<file path="src/rtl/trapez_config_ctrl_pkg.sv">
// Shared definitions for the trapezoidal shaper configuration controller:
// host register map, per-channel state encoding, the constant set carried
// per channel, reset defaults and the flush-length helper.
package trapez_config_ctrl_pkg;

    localparam int CONST_W         = 8;
    localparam int CNT_W           = 11;
    localparam int PIPELINE_STAGES = 8;
    localparam int PENDING_TIMEOUT = 1024;

    localparam logic [CONST_W-1:0] K_DEF    = 8'd25;
    localparam logic [CONST_W-1:0] L_DEF    = 8'd20;
    localparam logic [CONST_W-1:0] M_1_DEF  = 8'd3;
    localparam logic [CONST_W-1:0] M_2_DEF  = 8'd17;
    localparam logic [CONST_W-1:0] NORM_DEF = 8'd10;

    typedef enum logic [2:0] {
        ADDR_K      = 3'd0,
        ADDR_L      = 3'd1,
        ADDR_M_1    = 3'd2,
        ADDR_M_2    = 3'd3,
        ADDR_NORM   = 3'd4,
        ADDR_COMMIT = 3'd7
    } cfg_addr_t;

    typedef enum logic [1:0] {
        ST_RUN     = 2'd0,
        ST_PENDING = 2'd1,
        ST_FLUSH   = 2'd2
    } chan_state_t;

    typedef struct packed {
        logic [CONST_W-1:0] k;
        logic [CONST_W-1:0] l;
        logic [CONST_W-1:0] m_1;
        logic [CONST_W-1:0] m_2;
        logic [CONST_W-1:0] norm;
    } trapez_cfg_t;

    localparam trapez_cfg_t CFG_DEFAULTS = '{
        k: K_DEF, l: L_DEF, m_1: M_1_DEF, m_2: M_2_DEF, norm: NORM_DEF
    };

    // Counter load for a flush: the FLUSH state lasts K+L+PIPELINE_STAGES
    // cycles, counting down to zero inclusive.
    function automatic logic [CNT_W-1:0] flush_len(input trapez_cfg_t cfg);
        return CNT_W'(cfg.k) + CNT_W'(cfg.l) + CNT_W'(PIPELINE_STAGES - 1);
    endfunction

endpackage

</file>
<file path="src/rtl/trapez_chan_cfg_fsm.sv">
// One channel of the configuration controller: shadow and active constant
// registers plus the RUN / PENDING / FLUSH sequencer.
//   wr_en/wr_addr/wr_data : accepted shadow write (addr 0-4)
//   commit                : accepted, already validated commit
//   busy                  : shaper has a pulse in flight
//   active                : constants driven to the shaper
//   shadow_k/shadow_l     : shadow K and L for commit validation
//   pending               : channel is waiting to apply (blocks host)
//   shaper_clear          : 1-cycle clear, coincides with new constants
//   output_enable         : high while RUN or PENDING
//   commit_done           : 1-cycle pulse on return to RUN after a commit
module trapez_chan_cfg_fsm
    import trapez_config_ctrl_pkg::*;
(
    input  logic               clk,
    input  logic               reset_n,
    input  logic               wr_en,
    input  logic [2:0]         wr_addr,
    input  logic [CONST_W-1:0] wr_data,
    input  logic               commit,
    input  logic               busy,
    output trapez_cfg_t        active,
    output logic [CONST_W-1:0] shadow_k,
    output logic [CONST_W-1:0] shadow_l,
    output logic               pending,
    output logic               shaper_clear,
    output logic               output_enable,
    output logic               commit_done
);

    chan_state_t       state, state_nx;
    logic [CNT_W-1:0]  cnt, cnt_nx;
    logic              apply, flush_end;
    logic              oe_nx, done_nx;
    logic              committed;
    trapez_cfg_t       shadow;

    assign pending  = (state == ST_PENDING);
    assign shadow_k = shadow.k;
    assign shadow_l = shadow.l;

    always_ff @(posedge clk or negedge reset_n) begin
        if (!reset_n) begin
            state <= ST_FLUSH;
            cnt   <= flush_len(CFG_DEFAULTS);
        end else begin
            state <= state_nx;
            cnt   <= cnt_nx;
        end
    end

    // The counter doubles as the PENDING wait timer and the FLUSH length.
    always_comb begin
        state_nx  = state;
        cnt_nx    = cnt;
        apply     = 1'b0;
        flush_end = 1'b0;
        case (state)
            ST_RUN: begin
                if (commit) begin
                    state_nx = ST_PENDING;
                    cnt_nx   = '0;
                end
            end
            ST_PENDING: begin
                if (!busy || cnt == CNT_W'(PENDING_TIMEOUT - 1)) begin
                    apply    = 1'b1;
                    state_nx = ST_FLUSH;
                    cnt_nx   = flush_len(shadow);
                end else begin
                    cnt_nx = cnt + CNT_W'(1);
                end
            end
            ST_FLUSH: begin
                // A new commit abandons the running flush.
                if (commit) begin
                    state_nx = ST_PENDING;
                    cnt_nx   = '0;
                end else if (cnt == '0) begin
                    state_nx  = ST_RUN;
                    flush_end = 1'b1;
                end else begin
                    cnt_nx = cnt - CNT_W'(1);
                end
            end
            default: begin
                state_nx = ST_FLUSH;
            end
        endcase
    end

    // Outputs are registered from the next state so they line up with it.
    always_comb begin
        oe_nx   = (state_nx != ST_FLUSH);
        done_nx = flush_end && committed;
    end

    always_ff @(posedge clk or negedge reset_n) begin
        if (!reset_n) begin
            shadow        <= CFG_DEFAULTS;
            active        <= CFG_DEFAULTS;
            committed     <= 1'b0;
            shaper_clear  <= 1'b0;
            output_enable <= 1'b0;
            commit_done   <= 1'b0;
        end else begin
            if (wr_en) begin
                case (wr_addr)
                    ADDR_K:    shadow.k    <= wr_data;
                    ADDR_L:    shadow.l    <= wr_data;
                    ADDR_M_1:  shadow.m_1  <= wr_data;
                    ADDR_M_2:  shadow.m_2  <= wr_data;
                    ADDR_NORM: shadow.norm <= wr_data;
                    default:   ;
                endcase
            end
            if (apply) begin
                active <= shadow;
            end
            // Distinguishes a commit-triggered flush from the reset flush.
            if (apply) begin
                committed <= 1'b1;
            end else if (flush_end) begin
                committed <= 1'b0;
            end
            shaper_clear  <= apply;
            output_enable <= oe_nx;
            commit_done   <= done_nx;
        end
    end

endmodule

</file>
<file path="src/rtl/trapez_config_ctrl.sv">
// Configuration controller between the host register interface and the
// trapezoidal shaper channels. Decodes host requests, validates commits
// against the target channel's shadow K/L and fans out per-channel
// sequencers.
//   cfg_valid/cfg_ready   : host handshake; ready drops for a PENDING channel
//   cfg_channel/addr/data : target channel, register (0-4, 7=COMMIT), value
//   shaper_busy           : per-channel pulse-in-flight indication
//   k/l/m1/m2/norm_out    : active constants, channel c at [c*W +: W]
//   shaper_clear          : per-channel pipeline clear pulse
//   output_enable         : per-channel shaper output qualifier
//   commit_done           : per-channel commit completion pulse
//   cfg_error             : pulse after a rejected request
module trapez_config_ctrl
    import trapez_config_ctrl_pkg::*;
#(
    parameter int CHANNEL_SIZE   = 2,
    parameter int CONSTANT_SIZE  = CONST_W,
    parameter int SHIFT_REG_SIZE = 300
) (
    input  logic                                  clk,
    input  logic                                  reset_n,
    input  logic                                  cfg_valid,
    output logic                                  cfg_ready,
    input  logic [$clog2(CHANNEL_SIZE)-1:0]       cfg_channel,
    input  logic [2:0]                            cfg_addr,
    input  logic [CONSTANT_SIZE-1:0]              cfg_data,
    input  logic [CHANNEL_SIZE-1:0]               shaper_busy,
    output logic [CHANNEL_SIZE*CONSTANT_SIZE-1:0] k_out,
    output logic [CHANNEL_SIZE*CONSTANT_SIZE-1:0] l_out,
    output logic [CHANNEL_SIZE*CONSTANT_SIZE-1:0] m1_out,
    output logic [CHANNEL_SIZE*CONSTANT_SIZE-1:0] m2_out,
    output logic [CHANNEL_SIZE*CONSTANT_SIZE-1:0] norm_out,
    output logic [CHANNEL_SIZE-1:0]               shaper_clear,
    output logic [CHANNEL_SIZE-1:0]               output_enable,
    output logic [CHANNEL_SIZE-1:0]               commit_done,
    output logic                                  cfg_error
);

    logic [CHANNEL_SIZE-1:0] pending, wr_en, commit;
    logic [CONST_W-1:0]      shadow_k [CHANNEL_SIZE];
    logic [CONST_W-1:0]      shadow_l [CHANNEL_SIZE];
    logic                    accept, is_write, is_commit, is_reserved;
    logic [CONST_W:0]        kl_sum;
    logic                    shadow_ok;

    assign cfg_ready   = !pending[cfg_channel];
    assign accept      = cfg_valid && cfg_ready;
    assign is_write    = (cfg_addr <= ADDR_NORM);
    assign is_commit   = (cfg_addr == ADDR_COMMIT);
    assign is_reserved = !is_write && !is_commit;

    // One bit wider than the constants so K+L cannot wrap.
    assign kl_sum    = {1'b0, shadow_k[cfg_channel]} + {1'b0, shadow_l[cfg_channel]};
    assign shadow_ok = (shadow_k[cfg_channel] != '0) && (shadow_l[cfg_channel] != '0)
                       && (kl_sum <= (CONST_W+1)'(SHIFT_REG_SIZE));

    always_ff @(posedge clk or negedge reset_n) begin
        if (!reset_n) begin
            cfg_error <= 1'b0;
        end else begin
            cfg_error <= accept && (is_reserved || (is_commit && !shadow_ok));
        end
    end

    for (genvar g = 0; g < CHANNEL_SIZE; g++) begin : g_chan
        trapez_cfg_t act;

        assign wr_en[g]  = accept && is_write && (int'(cfg_channel) == g);
        assign commit[g] = accept && is_commit && shadow_ok && (int'(cfg_channel) == g);

        trapez_chan_cfg_fsm u_fsm (
            .clk           (clk),
            .reset_n       (reset_n),
            .wr_en         (wr_en[g]),
            .wr_addr       (cfg_addr),
            .wr_data       (cfg_data),
            .commit        (commit[g]),
            .busy          (shaper_busy[g]),
            .active        (act),
            .shadow_k      (shadow_k[g]),
            .shadow_l      (shadow_l[g]),
            .pending       (pending[g]),
            .shaper_clear  (shaper_clear[g]),
            .output_enable (output_enable[g]),
            .commit_done   (commit_done[g])
        );

        assign k_out[g*CONSTANT_SIZE +: CONSTANT_SIZE]    = act.k;
        assign l_out[g*CONSTANT_SIZE +: CONSTANT_SIZE]    = act.l;
        assign m1_out[g*CONSTANT_SIZE +: CONSTANT_SIZE]   = act.m_1;
        assign m2_out[g*CONSTANT_SIZE +: CONSTANT_SIZE]   = act.m_2;
        assign norm_out[g*CONSTANT_SIZE +: CONSTANT_SIZE] = act.norm;
    end

endmodule

</file>
<file path="config.mk">
export PLATFORM = ihp-sg13g2
export DESIGN_NAME = trapez_config_ctrl
export DESIGN_NICKNAME = d
export VERILOG_FILES = /design/src/rtl/trapez_config_ctrl_pkg.sv /design/src/rtl/trapez_chan_cfg_fsm.sv /design/src/rtl/trapez_config_ctrl.sv
export SDC_FILE = /design/constraint.sdc
export NUM_CORES = 1
export LEC_CHECK = 0
export ABC_AREA = 0
export BUFFER_PORTS_ARGS = -buffer_cell sg13g2_buf_4
export CAP_MARGIN = 5
export CORE_MARGIN = 20
export CORE_UTILIZATION = 55
export CTS_BUF_LIST = sg13g2_buf_8
export CTS_CLUSTER_DIAMETER = 80
export CTS_CLUSTER_SIZE = 4
export DETAILED_ROUTE_END_ITERATION = 7
export PLACE_DENSITY = 0.89
export SYNTH_ARGS = -nofsm -noshare
export SYNTH_HDL_FRONTEND = slang
export SYNTH_HIERARCHICAL = 1
export SYNTH_SLANG_ARGS = --single-unit
</file>
<file path="constraint.sdc">
create_clock -name clk -period 2.1 [get_ports clk]
set_input_delay 0.42 -clock clk [delete_from_list [all_inputs] [get_ports clk]]
set_output_delay 0.42 -clock clk [all_outputs]
set_load 0.01 [all_outputs]
</file>
==> results of run 1 <==
sequential cells by signal (all words and copies together) (netlist names):
name and count:
g_chan.u_fsm/output_enable 2, g_chan.u_fsm/commit_done 2, g_chan.u_fsm/state 4, g_chan.u_fsm/cnt 22, g_chan.u_fsm/shadow 48, g_chan.u_fsm/shadow_l 16, g_chan.u_fsm/shaper_clear 2, g_chan.u_fsm/active 80
g_chan.u_fsm/committed 2, g_chan.u_fsm/shadow_k 16, cfg_error 1
synth_stat cells:
cell type	count	area, µm²
nand4_1	20	218
a21oi_1	43	390
buf_4	16	232
nor2b_1	13	118
buf_1	76	552
buf_8	11	259
and3_1	3	38.1
xnor2_1	29	421
inv_8	2	36.3
nand2_2	6	65.3
mux2_1	115	2090
o21ai_1	119	1080
or3_1	12	152
a22oi_1	13	141
a21o_2	2	29.0
nor4_1	19	207
xor2_1	9	131
and4_1	4	58.1
or2_1	21	191
buf_2	10	90.7
a21o_1	13	165
nand2_1	117	849
nor3_1	51	463
inv_1	67	365
buf_16	3	136
inv_2	2	14.5
dfrbpq_1	195	9550
a221oi_1	31	450
nor3_2	1	16.3
a21oi_2	4	58.1
nand3_1	40	363
nor4_2	2	43.5
or4_1	7	102
nor2_1	68	494
nand3b_1	14	178
and2_1	22	200
nand2b_1	21	191
worst min-delay path by stage:
stage	end	slack [ps]	cells after the start
floorplan	g_chan[0].u_fsm/commit_done	250	1
global placement	g_chan[1].u_fsm/commit_done	260	1
detailed placement	g_chan[1].u_fsm/commit_done	260	1
CTS	g_chan[0].u_fsm/shadow[17]	260	2
global route	g_chan[0].u_fsm/shadow[17]	250	2
finish	g_chan[1].u_fsm/commit_done	270	1
power by group through the flow:
stage               sequential [W]  combinational [W]  clock, W
global placement           0.00686            0.00323         0
finish                     0.00688            0.00341   0.00278
detailed placement         0.00689            0.00334         0
floorplan                  0.00672            0.00219         0
global route               0.00695            0.00372   0.00294
CTS                        0.00687            0.00337   0.00279
worst register-to-register path, delay by kind of cell (launching register included):
family                    cells  stage delay (ps)
buffers and inverters         2              210
muxes                         2              350
AOI/OAI and AO/OA             2              230
xor gates and xnor gates      1              160
and+or+nand+nor               6              740
DFF                           1              210
per-layer routing:
metal   vias up  GRT usage [%]  wire length (µm)
Metal5        -              0               130
Metal4       20          0.219              2630
Metal3      535           16.1             18700
Metal2     4537           25.8             21000
Metal1     4760              -                 -
final cells by class:
type	instances	area [µm²]
Clock buffer	49	1160
Clock inverter	3	16.3
Fill cell	1622	12300
Inverter	71	419
Multi-Input combinational cell	819	9010
Sequential cell	195	9550
Timing Repair Buffer	296	2970
cell families (layout without fill, tap and decap cells):
family	count (synthesis)	count (layout)	share of synthesized area (%)
buffers and inverters	187	419	8.37
XOR/XNOR	38	38	2.74
AND/OR/NAND/NOR	441	441	19.6
flip-flops	195	195	47.4
multiplexers	115	115	10.4
AO/OA/AOI/OAI	225	225	11.5
through the flow:
step,area (µm²),total power (W)
floorplan,20200,0.00891
global placement,21800,0.0101
detailed placement,21800,0.0102
CTS,23000,0.0130
global route,23100,0.0136
finish,23100,0.0131
repair_timing:
item	4_1_cts	5_1_grt
gates resized for setup	2	21
endpoints found under the setup margin	12	18
pin swaps	1	10
setup buffers	1	5
hold endpoints to repair	0	0
==> run_results.csv, run 1 <==
group,metric,value,unit
sta,min_period,2040,ps
sta,max_slew.worst_pin.slew,494,ps
sta,hold_viol_final,0,
yosys,yosysUniqueCellTypes,37,
yosys,synth.avg_cell_area,16.8,µm²
yosys,synth_nets,1218,
sta,final_max_slew_viol_count,0,
sta,drv_fanout,1,
power_and_ir_drop,p_comb_share,26.1,%
run_status,violations,"max-fanout violations",
sta,skew,9.83,ps
routing,wl,42400,µm
worst_setup_path,cpPeakStageDelay,240,ps
routing,viasPerCell,6.88,
global_routing,grt_antenna_before_repair,0,
global_routing,grt_max_degree,17,
routing,drc_errors,0,
worst_setup_path,critPathMaxFanout,8,
sta,finalSetupViolations,0,
placed_design,dp_hpwl,31700,µm
clock_tree,hold_buffers,0,
worst_setup_path,cp.arrival,2230,ps
sta,setup-tns-final,0,ps
worst_setup_path,worstPathRequired,2290,ps
worst_setup_path,slowest_stage,"nor4_2",
floorplanning,die-width,231,µm
hold_path,hp-start,"g_chan[1].u_fsm/committed",
yosys,syn_area,20100,µm²
floorplanning,start_util,56.9,%
floorplanning,dieArea,53500,µm²
sta,fin_ws,58.0,ps
yosys,ys_ff_latch,195,
yosys,syn_inst,1201,
job,cap_violations,0,
final_layout,layout-drive-gt1-share,14.4,%
routing,vias,9852,
yosys,seq_area_frac_synth,47.4,%
sta,whs,267,ps
worst_setup_path,r2r_cells,13,
final_layout,diodes,0,
power_and_ir_drop,powerDensity,565,nW/µm²
placed_design,portBuffers,104,
clock_tree,cts_buffer_depth,3,
global_routing,first_global_vias,9605,
worst_setup_path,cp.depth,13,
run_status,status,"finished with violations",
sta,min_period_over_period,97.2,%
placed_design,placedCellCount,1375,
routing,drt-pass1-iter-count,5,
routing,drtIter0Drc,763,
clock_tree,cts_buffers,49,
clock_tree,clkSlewWorstSetupHoldPaths,30,ps
routing,antenna_left,0,
worst_setup_path,endpoint_kind,"flop",
worst_setup_path,reg2reg_slack,70,ps
worst_setup_path,cp_cell_sequence,"buf_4 -> buf_2 -> nand3b_1 -> nand2_2 -> a22oi_1 -> nand4_1 -> or3_1 -> nor4_2 -> nor2_2 -> a21o_1 -> nor4_1 -> o21ai_1 -> or4_1",
worst_setup_path,crit_path_start,"cfg_channel",
power_and_ir_drop,swShare,26.0,%
worst_setup_path,critPathBufInv,2,
yosys,yosysWarnings,5,
placed_design,post-place-ws,-295,ps
clock_tree,cts.sinks,195,
power_and_ir_drop,pwr-share-clk,21.2,%
worst_setup_path,r2r_start,"g_chan[1].u_fsm/shadow_l[1]",
final_layout,final_cells,1433,
final_layout,nets,1449,
worst_setup_path,crit_path_start_kind,"input port",
final_layout,layout_common_cells,"dfrbpq_1, buf_1, o21ai_1",
sta,worst_slew_margin_rel,80.3,%
clock_tree,cts_tree,"done",
final_layout,utilization,65.4,%
floorplanning,taps,0,
clock_tree,clockRootBuffer,"buf_8",
global_routing,grt_usage,10.3,%
worst_setup_path,setup.worst_path.end,"g_chan[0].u_fsm/cnt[6]",
power_and_ir_drop,leakage,940,nW
power_and_ir_drop,p_seq_share,52.6,%
floorplanning,core-area,35400,µm²
floorplanning,die_y,231,µm
clock_tree,insertion_delay,310,ps
sta,max_freq,490,MHz
hold_path,hold_path_class,"reg2reg",
routing,wire_per_inst,29.6,µm
power_and_ir_drop,power_switching,0.00340,W
placed_design,place_congestion,0.549,
worst_setup_path,cp_top_family,"simple AND/OR/NAND/NOR gates",
clock_tree,ctsHtreeMaxLevel,5,
worst_setup_path,crit_type,"in2reg",
power_and_ir_drop,p_int,0.00966,W
global_routing,grt_pass1_wl,65500,µm
power_and_ir_drop,ir_drop,6.02,mV
floorplanning,row_count,49,
floorplanning,io_pins,105,
final_layout,synthToLayoutAreaGrowth,14.9,%
final_layout,layout_commonest_cell,"dfrbpq_1",
global_routing,grt_overflow,0,
worst_setup_path,r2r_end,"g_chan[1].u_fsm/cnt[4]",
(Power assumes the default switching activity.)
==> run 2: changes to the inputs <==
==> constraint.sdc (replaced) <==
create_clock -name clk -period 1.8 [get_ports clk]
set_input_delay 0.36 -clock clk [delete_from_list [all_inputs] [get_ports clk]]
set_output_delay 0.36 -clock clk [all_outputs]
set_load 0.01 [all_outputs]
==> run 2 against run 1 <==
Against the previous run: the flow finishes with violations (max-fanout violations, negative setup slack); wire length grew 9.4%; clock power grew 18%; final cell count grew 6.1%; register-to-register slack lost 460 ps; via count grew 5.5%; clock-buffer cell count is the same; total power grew 19%; combinational power grew 25%; critical endpoint is now g_chan[0].u_fsm/cnt[8]; non-clock buffer count grew 88; sequential power grew 17%.
==> run_results.csv, run 2 (synthesis gave the netlist of run 1 again) <==
group,metric,value,unit
worst_setup_path,endpoint_kind,"flop",
hold_path,hold_path_class,"in2reg",
routing,viasPerCell,6.83,
worst_setup_path,cpPeakStageDelay,220,ps
floorplanning,dieArea,53500,µm²
clock_tree,cts_buffers,49,
worst_setup_path,reg2reg_slack,-390,ps
sta,grt_setup_unrepaired,"yes",
global_routing,grt_max_degree,17,
hold_path,hp-start,"cfg_data[0]",
routing,drtIter0Drc,921,
run_status,status,"finished with violations",
placed_design,place_congestion,0.548,
final_layout,layout-drive-gt1-share,18.7,%
floorplanning,die-width,231,µm
clock_tree,cts.sinks,195,
final_layout,multi_input_area,9100,µm²
final_layout,design_area,24100,µm²
clock_tree,cts_tree,"done",
job,cap_violations,0,
worst_setup_path,worstPathRequired,1960,ps
floorplanning,die_y,231,µm
sta,min_period_over_period,122,%
sta,max_slew.worst_pin.slew,422,ps
final_layout,largest-register,"g_chan.u_fsm/active",
final_layout,top_regs,"g_chan.u_fsm/active (80), g_chan.u_fsm/shadow (48), g_chan.u_fsm/cnt (22)",
global_routing,grt_pass1_wl,70600,µm
global_routing,grt_antenna_before_repair,0,
global_routing,grt_overflow,0,
final_layout,synthToLayoutAreaGrowth,19.8,%
power_and_ir_drop,ir_drop,8.32,mV
final_layout,nets,1537,
routing,wl,46400,µm
sta,drv_fanout,1,
final_layout,register_area,9570,µm²
placed_design,placedCellCount,1425,
clock_tree,clkSlewWorstSetupHoldPaths,30,ps
hold_path,worstHoldEndpoint,"g_chan[0].u_fsm/shadow[8]",
placed_design,portBuffers,104,
routing,antenna_left,0,
routing,drc_errors,0,
global_routing,first_global_vias,10100,
sta,worst_slew_margin_rel,83.2,%
global_routing,grt_usage,11.1,%
worst_setup_path,cp_top_family,"simple AND/OR/NAND/NOR gates",
worst_setup_path,cp_cell_sequence,"xnor2_1 -> buf_2 -> mux2_1 -> mux2_1 -> nand3b_1 -> a221oi_1 -> buf_2 -> nor4_2 -> buf_2 -> nor3_2 -> buf_2 -> a22oi_1 -> nor4_2 -> a21oi_1 -> o21ai_1",
power_and_ir_drop,leakage,904,nW
worst_setup_path,slowest_stage,"nor3_2",
clock_tree,clockRootBuffer,"buf_8",
worst_setup_path,r2r_start,"g_chan[0].u_fsm/shadow_l[1]",
sta,min_period,2190,ps
routing,vias,10400,
routing,drt-pass1-iter-count,5,
worst_setup_path,crit_type,"reg2reg",
floorplanning,io_pins,105,
routing,wl_metal4,3340,µm
clock_tree,cts_buffer_depth,3,
clock_tree,ctsHtreeMaxLevel,5,
worst_setup_path,cp_common_cell,"buf_2",
worst_setup_path,r2r_cells,15,
worst_setup_path,critPathMaxFanout,5,
final_layout,diodes,0,
worst_setup_path,crit_path_start_kind,"flop",
sta,hold_viol_final,0,
clock_tree,insertion_delay,310,ps
routing,wl_metal2,23300,µm
final_layout,utilization,68.2,%
hold_path,min_path_cells,2,
power_and_ir_drop,power.total,0.0155,W
sta,finalSetupViolations,29,
placed_design,place_area,22300,µm²
clock_tree,hold_buffers,0,
routing,dr.max_layer_used,"Metal5",
power_and_ir_drop,powerDensity,645,nW/µm²
floorplanning,taps,0,
final_layout,layout_common_cells,"buf_1, dfrbpq_1, o21ai_1",
sta,max_freq,457,MHz
run_status,violations,"max-fanout violations, negative setup slack",
final_layout,layout_commonest_cell,"buf_1",
placed_design,dp_hpwl,32600,µm
final_layout,final.fill_count,1526,
final_layout,largest_register_ffs,80,
worst_setup_path,r2r_end,"g_chan[0].u_fsm/cnt[8]",
worst_setup_path,cp.arrival,2350,ps
worst_setup_path,critPathBufInv,4,
sta,fin_ws,-389,ps
routing,metal3_length,19700,µm
floorplanning,start_util,56.9,%
routing,wire_per_inst,30.5,µm
final_layout,final_cells,1521,
floorplanning,row_count,49,
sta,final_max_slew_viol_count,0,
floorplanning,core-area,35400,µm²
sta,skew,8.58,ps
==> run 2: cell types whose count changed in the layout (fill, tap and decap cells not counted), moves of 3 or more <==
cell / before / now
buf_2: 10 / 50
buf_1: 178 / 214
buf_8: 51 / 60
dfrbpq_1: 194 / 186
dfrbpq_2: 1 / 9
a21oi_1: 41 / 34
a21oi_2: 6 / 13
nor4_1: 16 / 12
nor4_2: 5 / 9
buf_4: 106 / 109
inv_1: 68 / 65
==> run 2: routing by layer <==
layer / track usage [%] / vias to the layer above
Metal5: 0 / -
Metal3: 16.9 / 565
Metal2: 28.5 / 4889
Metal1: - / 4929
Metal4: 0.495 / 8
==> run 2: timing repair <==
item,4_1_cts,5_1_grt
endpoints found under the setup margin,26,32
pin swaps,39,34
gates resized for setup,28,51
setup buffers,36,15
==> run 2: power breakdown <==
part | internal [W] | switching, W | total (W)
clock network | 0.00200 | 0.00127 | 0.00327
registers | 0.00745 | 0.000579 | 0.00803
logic | 0.00196 | 0.00229 | 0.00425
==> run 2: worst register-to-register path, stage delays in order, from the launching register on <==
cell and delay [ps]:
dfrbpq_2 190, xnor2_1 100, buf_2 120, mux2_1 200, mux2_1 140, nand3b_1 100, a221oi_1 170, buf_2 130
nor4_2 60, buf_2 90, nor3_2 220, buf_2 150, a22oi_1 90, nor4_2 150, a21oi_1 70, o21ai_1 70
==> run 2: area by class of cell <==
cell class / instances / share of cell area [%]
Inverter: 71 / 1.78
Multi-Input combinational cell: 819 / 37.7
Sequential cell: 195 / 39.7
Clock inverter: 3 / 0.0677
Clock buffer: 49 / 4.79
Timing Repair Buffer: 384 / 16.0
==> run 2: how the worst max path moves through the flow <==
| stage | depth (start not counted) | endpoint | slack, ps | from |
|---|---|---|---|---|
| after floorplan | 13 | g_chan[0].u_fsm/cnt[6] | -150 | cfg_channel |
| after global placement | 17 | g_chan[0].u_fsm/cnt[8] | -350 | cfg_channel |
| after detailed placement | 16 | g_chan[0].u_fsm/cnt[8] | -490 | cfg_channel |
| after CTS | 15 | g_chan[1].u_fsm/cnt[7] | -130 | g_chan[0].u_fsm/shadow_k[0] |
| after global routing | 15 | g_chan[0].u_fsm/cnt[8] | -490 | g_chan[0].u_fsm/shadow_l[1] |
| final | 15 | g_chan[0].u_fsm/cnt[8] | -390 | g_chan[0].u_fsm/shadow_l[1] |
==> run 2: stage by stage <==
stage	hold WS [ps]	setup WS [ps]	setup TNS, ps
2_1_floorplan	254	-145	-1270
3_3_place_gp	263	-350	-7190
3_5_place_dp	270	-487	-10240
4_1_cts	189	-131	-2210
5_1_grt	179	-485	-9580
6_report	219	-389	-6620
==> run 3: changes to the inputs <==
--- a/config.mk
+++ b/config.mk
@@ -5,11 +5,11 @@
 export SDC_FILE = /design/constraint.sdc
 export NUM_CORES = 1
 export LEC_CHECK = 0
-export ABC_AREA = 0
+export ABC_AREA = 1
 export BUFFER_PORTS_ARGS = -buffer_cell sg13g2_buf_4
 export CAP_MARGIN = 5
 export CORE_MARGIN = 20
-export CORE_UTILIZATION = 55
+export CORE_UTILIZATION = 54
 export CTS_BUF_LIST = sg13g2_buf_8
 export CTS_CLUSTER_DIAMETER = 80
 export CTS_CLUSTER_SIZE = 4
==> run 3 against run 2 <==
Against the previous run: largest power group unchanged; sequential power down 2%; final cell count fell by 4.7%; core utilization up 0.17 points; largest cell class unchanged; the flow still finishes with violations (max-fanout violations, negative setup slack).
==> run_results.csv, run 3 <==
group,metric,value,unit
clock_tree,cts_buffers,49,
final_layout,final_cells,1449,
routing,antenna_left,0,
power_and_ir_drop,leakage,828,nW
power_and_ir_drop,powerDensity,657,nW/µm²
sta,fin_ws,-80.4,ps
sta,whs,230,ps
global_routing,grt_max_degree,17,
placed_design,portBuffers,104,
floorplanning,taps,0,
final_layout,utilization,68.3,%
final_layout,synthToLayoutAreaGrowth,22.2,%
floorplanning,start_util,55.9,%
sta,skew,7.92,ps
sta,max_freq,532,MHz
sta,max_slew.worst_pin.slew,259,ps
global_routing,first_global_vias,8644,
placed_design,placedCellCount,1358,
final_layout,nets,1465,
final_layout,diodes,0,
yosys,syn_area,18200,µm²
placed_design,dp_hpwl,27700,µm
power_and_ir_drop,p_seq_share,53.7,%
clock_tree,insertion_delay,310,ps
clock_tree,clockRootBuffer,"buf_8",
worst_setup_path,cp.arrival,2060,ps
power_and_ir_drop,swShare,24.8,%
routing,drt-pass1-iter-count,5,
job,cap_violations,0,
final_layout,design_area,22300,µm²
floorplanning,dieArea,50000,µm²
run_status,status,"finished with violations",
sta,worst_slew_margin_rel,89.7,%
final_layout,layout_common_cells,"nand2_1, dfrbpq_1, buf_1",
yosys,yosysWarnings,5,
worst_setup_path,critPathMaxFanout,8,
clock_tree,cts.sinks,195,
yosys,synth_nets,1175,
global_routing,grt_pass1_wl,56400,µm
yosys,synth_top_cell_area_share,52.5,%
floorplanning,io_pins,105,
floorplanning,row_count,47,
global_routing,grt_usage,9.46,%
power_and_ir_drop,pwr-share-clk,21.9,%
yosys,syn_inst,1158,
floorplanning,die_y,224,µm
sta,finalSetupViolations,20,
worst_setup_path,crit_type,"in2reg",
global_routing,grt_overflow,0,
final_layout,largest-register,"g_chan.u_fsm/active",
routing,drc_errors,0,
final_layout,layout-drive-gt1-share,23.6,%
sta,hold_viol_final,0,
yosys,synthFlopType,"dfrbpq_1",
final_layout,largest_register_ffs,80,
hold_path,hold_path_class,"in2reg",
routing,viasPerCell,6.12,
global_routing,grt_antenna_before_repair,0,
worst_setup_path,crit_path_start_kind,"input port",
final_layout,layout_commonest_cell,"nand2_1",
placed_design,place_area,20400,µm²
hold_path,min_path_cells,3,
yosys,yosys.area.top_type,"dfrbpq_1",
power_and_ir_drop,ir_drop,15.1,mV
clock_tree,ctsHtreeMaxLevel,5,
routing,wire_per_inst,26.2,µm
run_status,violations,"max-fanout violations, negative setup slack",
placed_design,post-place-ws,-339,ps
yosys,synth_commonest_cells,"nand2_1, dfrbpq_1, o21ai_1",
clock_tree,cts_buffer_depth,3,
worst_setup_path,worstPathRequired,1980,ps
sta,min_period_over_period,104,%
floorplanning,core-area,32600,µm²
sta,drv_fanout,1,
power_and_ir_drop,p_int,0.0110,W
worst_setup_path,endpoint_kind,"flop",
yosys,synth_area_leaders,"dfrbpq_1, nand2_1, o21ai_1",
yosys,yosysMostFrequentCell,"nand2_1",
yosys,yosysUniqueCellTypes,28,
floorplanning,die-width,224,µm
power_and_ir_drop,power_switching,0.00363,W
placed_design,place_congestion,0.541,
sta,final_max_slew_viol_count,0,
sta,min_period,1880,ps
worst_setup_path,r2r_cells,18,
yosys,synth.avg_cell_area,15.7,µm²
sta,grt_setup_unrepaired,"yes",
clock_tree,clkSlewWorstSetupHoldPaths,30,ps
routing,vias,8862,
power_and_ir_drop,p_comb_share,24.4,%
final_layout,final.fill_count,1447,
final_layout,top_regs,"g_chan.u_fsm/active (80), g_chan.u_fsm/shadow (48), g_chan.u_fsm/cnt (22)",
routing,drtIter0Drc,581,
yosys,seq_area_frac_synth,52.5,%
routing,wl,38000,µm
yosys,ys_ff_latch,195,
clock_tree,cts_tree,"done",
==> run 3: kinds of logic after synthesis <==
logic type	after synthesis	synth area share (%)
mux	38	3.79
compound gates	217	11.1
flops	195	52.5
xor+xnor	34	2.71
buf+inv	220	9.89
simple gates	454	20.1
==> run 3: area by class of cell <==
cell class	count	area [µm²]	area share [%]
clock inverter	3	16.3	0.0733
multi-input combinational	743	7060	31.7
timing repair buffer	315	3630	16.3
clock buffer	49	1160	5.19
inverter	144	829	3.72
sequential	195	9570	43.0
==> run 3: per-stage QoR <==
step / setup TNS, ps / total power [W]
2_1_floorplan: 0 / 0.00977
3_3_place_gp: -3980 / 0.0110
3_5_place_dp: -7940 / 0.0112
4_1_cts: 0 / 0.0144
5_1_grt: -4580 / 0.0153
6_report: -975 / 0.0146
==> run 3: worst paths after layout <==
kind | to | start | slack [ps]
max | g_chan[1].u_fsm/cnt[8] | cfg_channel | -80
min | g_chan[1].u_fsm/shadow[15] | cfg_data[7] | 230
max reg2reg | g_chan[1].u_fsm/cnt[8] | g_chan[0].u_fsm/shadow_k[7] | -50
min reg2reg | g_chan[0].u_fsm/commit_done | g_chan[0].u_fsm/committed | 290
max in group asynchronous | g_chan[0].u_fsm/active[30] | reset_n | 910
min in group asynchronous | g_chan[1].u_fsm/shadow_k[3] | reset_n | 290
==> run 3: routing by layer <==
metal,routed length (µm),track usage (%),vias up
Metal2,20000,23.9,4084
Metal5,4,0,-
Metal4,2210,0.322,4
Metal3,15800,14.7,360
Metal1,-,-,4414
==> run 3: power by group through the flow <==
| stage | sequential, W | clock, W | combinational [W] |
|---|---|---|---|
| 3_3_place_gp | 0.00785 | 0 | 0.00315 |
| 5_1_grt | 0.00794 | 0.00341 | 0.00392 |
| 6_report | 0.00786 | 0.00320 | 0.00357 |
| 3_5_place_dp | 0.00787 | 0 | 0.00330 |
| 4_1_cts | 0.00784 | 0.00322 | 0.00333 |
| 2_1_floorplan | 0.00781 | 0 | 0.00197 |
==> run 3: critical path, stage by stage <==
cell and delay [ps]:
buf_8 80, buf_2 90, nand2_1 40, o21ai_1 80
buf_1 100, nor2_1 90, nor2_1 80, nand3_1 70
nand3_1 130, nor2_2 80, nand3_1 160, nor2b_2 110
inv_2 40, nor2_2 80, nor3_2 60, nor2_2 120
inv_4 70, a221oi_1 120, a21oi_1 90
==> run 3: repair_timing <==
item	4_1_cts	5_1_grt
cloned	0	0
setup endpoints to repair	1	91
setup buffers	0	39
pin swaps	0	47
hold buffers	0	0
gates resized for setup	1	95
